==> src/rtl/bp_pkg.sv <==
// Shared types and helpers for the branch target predictor: entry layout,
// saturating-counter step function and the allocation counter value.
package bp_pkg;

    localparam int BP_ENTRIES = 16;
    localparam int BP_ADDR_W  = 32;
    localparam int BP_CTR_W   = 2;
    localparam int BP_IDX_W   = $clog2(BP_ENTRIES);
    localparam int BP_TAG_W   = BP_ADDR_W - BP_IDX_W - 2;

    // Widest counter the step function handles; callers truncate to their width.
    localparam int CTR_MAX_W  = 8;

    // Counter value given to a freshly allocated entry: MSB set, rest clear.
    localparam logic [BP_CTR_W-1:0] CTR_WEAK_TAKEN = BP_CTR_W'(1) << (BP_CTR_W - 1);

    typedef struct packed {
        logic                 valid;
        logic [BP_TAG_W-1:0]  tag;
        logic [BP_ADDR_W-1:0] target;
        logic [BP_CTR_W-1:0]  ctr;
    } bte_t;

    // Saturating step of a w-bit counter held in the low bits of ctr:
    // up on taken (stick at 2^w-1), down on not-taken (stick at 0).
    function automatic logic [CTR_MAX_W-1:0] ctr_next(
        input logic [CTR_MAX_W-1:0] ctr,
        input logic                 taken,
        input int                   w
    );
        logic [CTR_MAX_W-1:0] max_v;
        max_v = (CTR_MAX_W'(1) << w) - CTR_MAX_W'(1);
        if (taken)
            ctr_next = (ctr >= max_v) ? ctr : ctr + CTR_MAX_W'(1);
        else
            ctr_next = (ctr == '0) ? ctr : ctr - CTR_MAX_W'(1);
    endfunction

endpackage

==> src/rtl/bp_sat_counter.sv <==
// Next-value logic for one entry's CTR_W-bit saturating direction counter.
module bp_sat_counter
    import bp_pkg::*;
#(
    parameter int CTR_W = 2
) (
    input  logic [CTR_W-1:0] ctr_i,
    input  logic             taken_i,
    output logic [CTR_W-1:0] ctr_o
);

    // Widen into the shared step function, then narrow back to this width.
    always_comb begin
        ctr_o = CTR_W'(ctr_next(CTR_MAX_W'(ctr_i), taken_i, CTR_W));
    end

endmodule

==> src/rtl/branch_target_predictor.sv <==
// Direct-mapped branch target buffer. Fetch reads the flop array
// combinationally; execute writes at most one entry per cycle; flush_all
// drops every valid bit. Lookups never see same-cycle updates.
module branch_target_predictor
    import bp_pkg::*;
#(
    parameter int ENTRIES = 16,
    parameter int ADDR_W  = 32,
    parameter int CTR_W   = 2
) (
    input  logic              CLK,
    input  logic              nRST,
    input  logic [ADDR_W-1:0] fetch_pc,
    output logic              pred_hit,
    output logic              pred_taken,
    output logic [ADDR_W-1:0] pred_next_pc,
    input  logic              upd_valid,
    input  logic [ADDR_W-1:0] upd_pc,
    input  logic              upd_taken,
    input  logic [ADDR_W-1:0] upd_target,
    input  logic              flush_all
);

    localparam int IDX_W = $clog2(ENTRIES);
    localparam int TAG_W = ADDR_W - IDX_W - 2;
    localparam logic [CTR_W-1:0] CTR_WEAK = CTR_W'(1) << (CTR_W - 1);

    typedef struct packed {
        logic              valid;
        logic [TAG_W-1:0]  tag;
        logic [ADDR_W-1:0] target;
        logic [CTR_W-1:0]  ctr;
    } entry_t;

    entry_t           entry_q [ENTRIES];
    entry_t           entry_d [ENTRIES];
    logic [CTR_W-1:0] ctr_nxt [ENTRIES];

    logic [IDX_W-1:0] f_idx;
    logic [TAG_W-1:0] f_tag;
    entry_t           f_ent;

    logic [IDX_W-1:0] u_idx;
    logic [TAG_W-1:0] u_tag;
    logic             u_hit;

    // Byte offset of the update PC carries no information for the BTB.
    logic unused_upd_lsb;
    assign unused_upd_lsb = ^upd_pc[1:0];

    assign f_idx = fetch_pc[IDX_W+1:2];
    assign f_tag = fetch_pc[ADDR_W-1:IDX_W+2];
    assign u_idx = upd_pc[IDX_W+1:2];
    assign u_tag = upd_pc[ADDR_W-1:IDX_W+2];

    // Per-entry counter step, all computed in parallel; the update mux picks one.
    for (genvar g = 0; g < ENTRIES; g++) begin : g_ctr
        bp_sat_counter #(.CTR_W(CTR_W)) u_ctr (
            .ctr_i   (entry_q[g].ctr),
            .taken_i (upd_taken),
            .ctr_o   (ctr_nxt[g])
        );
    end

    // Zero-latency lookup from the registered array (pre-update contents).
    always_comb begin
        f_ent        = entry_q[f_idx];
        pred_hit     = f_ent.valid && (f_ent.tag == f_tag);
        pred_taken   = pred_hit && f_ent.ctr[CTR_W-1];
        pred_next_pc = pred_taken ? f_ent.target : fetch_pc + ADDR_W'(4);
    end

    assign u_hit = entry_q[u_idx].valid && (entry_q[u_idx].tag == u_tag);

    // Next array state: flush beats update; only the indexed entry moves.
    always_comb begin
        for (int i = 0; i < ENTRIES; i++)
            entry_d[i] = entry_q[i];
        if (flush_all) begin
            for (int i = 0; i < ENTRIES; i++)
                entry_d[i].valid = 1'b0;
        end else if (upd_valid) begin
            if (u_hit) begin
                entry_d[u_idx].ctr = ctr_nxt[u_idx];
                if (upd_taken)
                    entry_d[u_idx].target = upd_target;
            end else if (upd_taken) begin
                // Taken miss claims the slot, evicting whatever alias lived there.
                entry_d[u_idx] = '{valid: 1'b1, tag: u_tag, target: upd_target, ctr: CTR_WEAK};
            end
        end
    end

    // Entry array flops; async reset clears every field.
    always_ff @(posedge CLK or negedge nRST) begin
        if (!nRST) begin
            for (int i = 0; i < ENTRIES; i++)
                entry_q[i] <= '0;
        end else begin
            for (int i = 0; i < ENTRIES; i++)
                entry_q[i] <= entry_d[i];
        end
    end

endmodule

==> config.mk <==
export PLATFORM = ihp-sg13g2
export DESIGN_NAME = branch_target_predictor
export DESIGN_NICKNAME = d
export VERILOG_FILES = /design/src/rtl/bp_pkg.sv /design/src/rtl/bp_sat_counter.sv /design/src/rtl/branch_target_predictor.sv
export SDC_FILE = /design/constraint.sdc
export NUM_CORES = 2
export LEC_CHECK = 0
export BUFFER_PORTS_ARGS = -buffer_cell sg13g2_buf_2
export CAP_MARGIN = 10
export CORE_MARGIN = 22
export CORE_UTILIZATION = 30
export CTS_CLUSTER_SIZE = 4
export DETAILED_ROUTE_END_ITERATION = 10
export SLEW_MARGIN = 20
export SYNTH_ARGS = -nofsm -noshare
export SYNTH_HDL_FRONTEND = slang
export SYNTH_SLANG_ARGS = --single-unit
==> constraint.sdc <==
create_clock -name CLK -period 4.2 [get_ports CLK]
set_input_delay 0.21 -clock CLK [delete_from_list [all_inputs] [get_ports CLK]]
set_output_delay 0.21 -clock CLK [all_outputs]
set_load 0.02 [all_outputs]
==> key figures <==
STA
  • Worst setup skew after layout: 0.0142 ns
  • Max-fanout violation count: 1
  • Worst slew pin tran: about 1.1 ns
  • Period minus WS final: approximately 3.6 ns
  • Fmax: ~280 MHz
  • RSZ-0062 raised after global routing: no
  • Fraction of the cycle the final worst path needs: between 80% and 90%
  • Max-slew violations: 0
  • Fin. Hold Viols: 0
  • Slew HR: a little under three fifths
  • Setup violators final: 0
  • Setup TNS Final: 0 ns
  • Worst hold slack: roughly 0.064 ns
  • Setup WS post-layout: approximately 0.6 ns

Cells and area
  • Share of cells above drive strength 1: between 10% and 20%
  • Nets@finish: 4355
  • Final core utilization: between 30% and 40%
  • Max FFs per register: ~1000
  • Most flops, register: entry_q
  • Fill count: 18200
  • ANT cells: 0
  • Biggest regs: entry_q (976)
  • Area grow syn2layout: 18.6%

Power
  • Sw Pwr: between 5000 and 6000 µW
  • Sequential power share: 44.4%
  • Pwr/cell area: 298 nW/µm²
  • Switching part of the total: between 10% and 20%
  • Internal power consumption: about 27000 µW
  • Comb pwr share: under 10%
  • Max IR drop VDD: around 5000 µV
  • Clock share of power: between 40% and 50%
  • Leakage power: roughly 13 µW
  • Power Total: 32900 µW

Die
  • Die height: between 600 and 700 µm
  • Die Span X: approximately 600 µm
  • I/O pins: 135
  • Total core area: slightly above 300000 µm²
  • Num rows: approximately 150
  • Initial Util: between 30% and 40%
  • Tapcells: 0
  • Die area: approximately 360000 µm²

Critical path
  • Critical path buffer and inverter count: 6
  • Delay-heaviest family, CP: buffers and inverters
  • CP Data Arrival Time: about 3.4 ns
  • Setup Crit Path Kind: primary input to primary output
  • Worst-path cell chain: buf_2 > buf_1 > buf_1 > mux4_1 > mux2_1 > xnor2_1 > nand4_1 > o21ai_1 > nand3_1 > nor4_1 > buf_8 > buf_1 > mux2_1 > buf_2
  • Crit path top cell by count: buf_1
  • Slowest cell on crit path: buf_1
  • Critical path peak fanout: 7
  • Crit path capture type: primary output
  • CP peak stage delay: approximately 0.36 ns
  • Startpoint Class: primary input
  • WP data required: between 3 and 4 ns

Flow run
  • Max Cap Viol: 0

CTS
  • Bufs on Longest Clock Path: 4
  • Htree depth: 6
  • CTS tree: built
  • Sink Count: around 980
  • Total CTS buffers: 325
  • Clk slew on worst S/H paths: 0.02 ns
  • PostCTS Resize Cnt: 0
  • CTS Root Cell: buf_16
  • Skew-Pair Late Insertion Delay: between 0.4 and 0.5 ns

Detailed routing
  • DRC violations left: 0
  • Initial drt markers: ~1700
  • Vias per std cell: ~7.5
  • Vias: between 30000 and 40000
  • First-pass iteration count of the detailed router: 5
  • Detailed Route WL: 216000 µm
  • WL per Instance: just over 50 µm
  • Antenna-violating nets left: 0

Placed design
  • GP Congestion: approximately 0.5
  • Dpl ws: 0.445 ns
  • Port bufs: roughly 130
  • Final HPWL DP: roughly 160000 µm

Global routing
  • GRT overflow: 0
  • Pin count of the biggest net entering global routing: 17
  • GRT Util Overall: ~7.5%
  • Initial antenna violation count: 6
  • Vias in the first global route: approximately 35000
  • First-pass GRT wire length: roughly 310000 µm

Synth
  • Synth Warn #: 1
  • Syn Inst Count: between 3000 and 4000
  • Library cells used by synthesis: 35
  • Post-Syn Area: 93200 µm²
  • Post-synthesis sequential area ratio: about half
  • Syn nets: roughly 3700
  • Yosys reg bits: ~980
  • Avg Cell Area, Syn: 26.2 µm²

Outcome
  • Status: finished, violations left
  • Failing checks: fanout limit

Worst hold path
  • Hold Crit Class: primary input to flop
[layer usage]
metal | track usage (%) | wire length (µm)
Metal2 | 17.2 | 108000
Metal3 | 13.2 | 104000
Metal4 | 0.0682 | 3800
Metal5 | 0 | 129
[layout by cell type (no fill, tap or decap), drive strengths merged, types with 18 or more instances in the layout]
| master | instances |
|---|---|
| a21o | 18 |
| nor2 | 47 |
| xnor2 | 68 |
| mux2 | 1132 |
| nor2b | 25 |
| dlygate4sd3 | 45 |
| dfrbpq | 976 |
| a22oi | 32 |
| nand2b | 19 |
| mux4 | 364 |
| inv | 85 |
| nand2 | 74 |
| buf | 1104 |
| nand4 | 19 |
| a21oi | 43 |
| o21ai | 100 |
| xor2 | 31 |
[power groups by stage]
stage / Combinational [µW] / Sequential, µW / Clock [µW]
2_1_floorplan: 1850 / 14500 / 0
3_3_place_gp: 2450 / 14700 / 0
3_5_place_dp: 2480 / 14700 / 0
4_1_cts: 2530 / 14600 / 15700
5_1_grt: 2700 / 14700 / 16200
6_report: 2530 / 14600 / 15800
[worst reg2reg max path, delay by kind of cell, from the launching register on]
kind | cells | stage delay (ns)
and+or+nand+nor | 4 | 1.47
muxes | 3 | 0.56
buffers and inverters | 1 | 0.39
AOI/OAI and AO/OA | 1 | 0.27
DFF | 1 | 0.19
xor gates and xnor gates | 1 | 0.17
[logic make-up (layout without fill, tap and decap cells)]
group           after synthesis  after routing  synth area share [%]
flops                       976            976                  51.3
xor+xnor                     99             99                  1.54
compound gates              196            196                  2.06
buf+inv                     524           1234                  5.70
mux                        1496           1496                  36.9
simple gates                263            263                  2.49
[cell type report]
| cell class | count | area [µm²] | area share (%) |
|---|---|---|---|
| clock buffers | 337 | 15300 | 13.8 |
| inverters | 85 | 463 | 0.419 |
| multi-input cells | 2054 | 40100 | 36.3 |
| flip-flops and latches | 976 | 47800 | 43.3 |
| repair buffers | 812 | 6890 | 6.23 |
[Yosys cell counts]
cell type  instances  share of area, %
a21o_1            18              0.25
a21oi_1           43              0.42
a221oi_1           3             0.047
a22oi_1           32              0.37
and2_1            15              0.15
and3_1             2             0.027
and4_1             1             0.016
and4_2             1             0.018
buf_1            245               1.9
buf_16             1             0.049
buf_2             76              0.74
buf_4             46              0.72
buf_8             71               1.8
dfrbpq_1         976                51
inv_1             85              0.50
mux2_1          1132                22
mux4_1           364                15
nand2_1           73              0.57
nand2_2            1             0.012
nand2b_1          19              0.18
nand3_1           17              0.17
nand4_1           19              0.22
nor2_1            47              0.37
nor2b_1           24              0.23
nor2b_2            1             0.014
nor3_1            16              0.16
nor3_2             1             0.018
nor4_1            14              0.16
nor4_2             3             0.070
o21ai_1          100              0.97
or2_1              4             0.039
or3_1              1             0.014
or4_1              4             0.062
xnor2_1           68               1.1
xor2_1            31              0.48
[per-stage QoR]
step / cells / cell area (µm²)
floorplan: 3554 / 93200
global placement: 3882 / 94500
detailed placement: 3882 / 94500
CTS: 4264 / 111000
global route: 4264 / 111000
finish: 4264 / 111000
[worst paths after layout]
| kind | startpoint | end | slack, ns | cells past startpoint |
|---|---|---|---|---|
| min in group asynchronous | nRST | entry_q[804]$_DFFE_PN0P_ | 0.44 | 2 |
| max in group asynchronous | nRST | entry_q[359]$_DFFE_PN0P_ | 2.45 | 8 |
| worst max register to register | entry_q[956]$_DFFE_PN0P_ | entry_q[167]$_DFFE_PN0P_ | 1.01 | 10 |
| worst min-delay path | upd_pc[22] | entry_q[843]$_DFFE_PN0P_ | 0.06 | 2 |
| worst min register to register | entry_q[243]$_DFFE_PN0P_ | entry_q[243]$_DFFE_PN0P_ | 0.31 | 2 |
| worst max-delay path | fetch_pc[2] | pred_next_pc[7] | 0.60 | 14 |
[what timing repair did]
| item | CTS | global route |
|---|---|---|
| hold endpoints to repair | 117 | 0 |
| setup buffers | 0 | 0 |
| hold buffers | 45 | 0 |
Power figures use the tool's default switching activity.
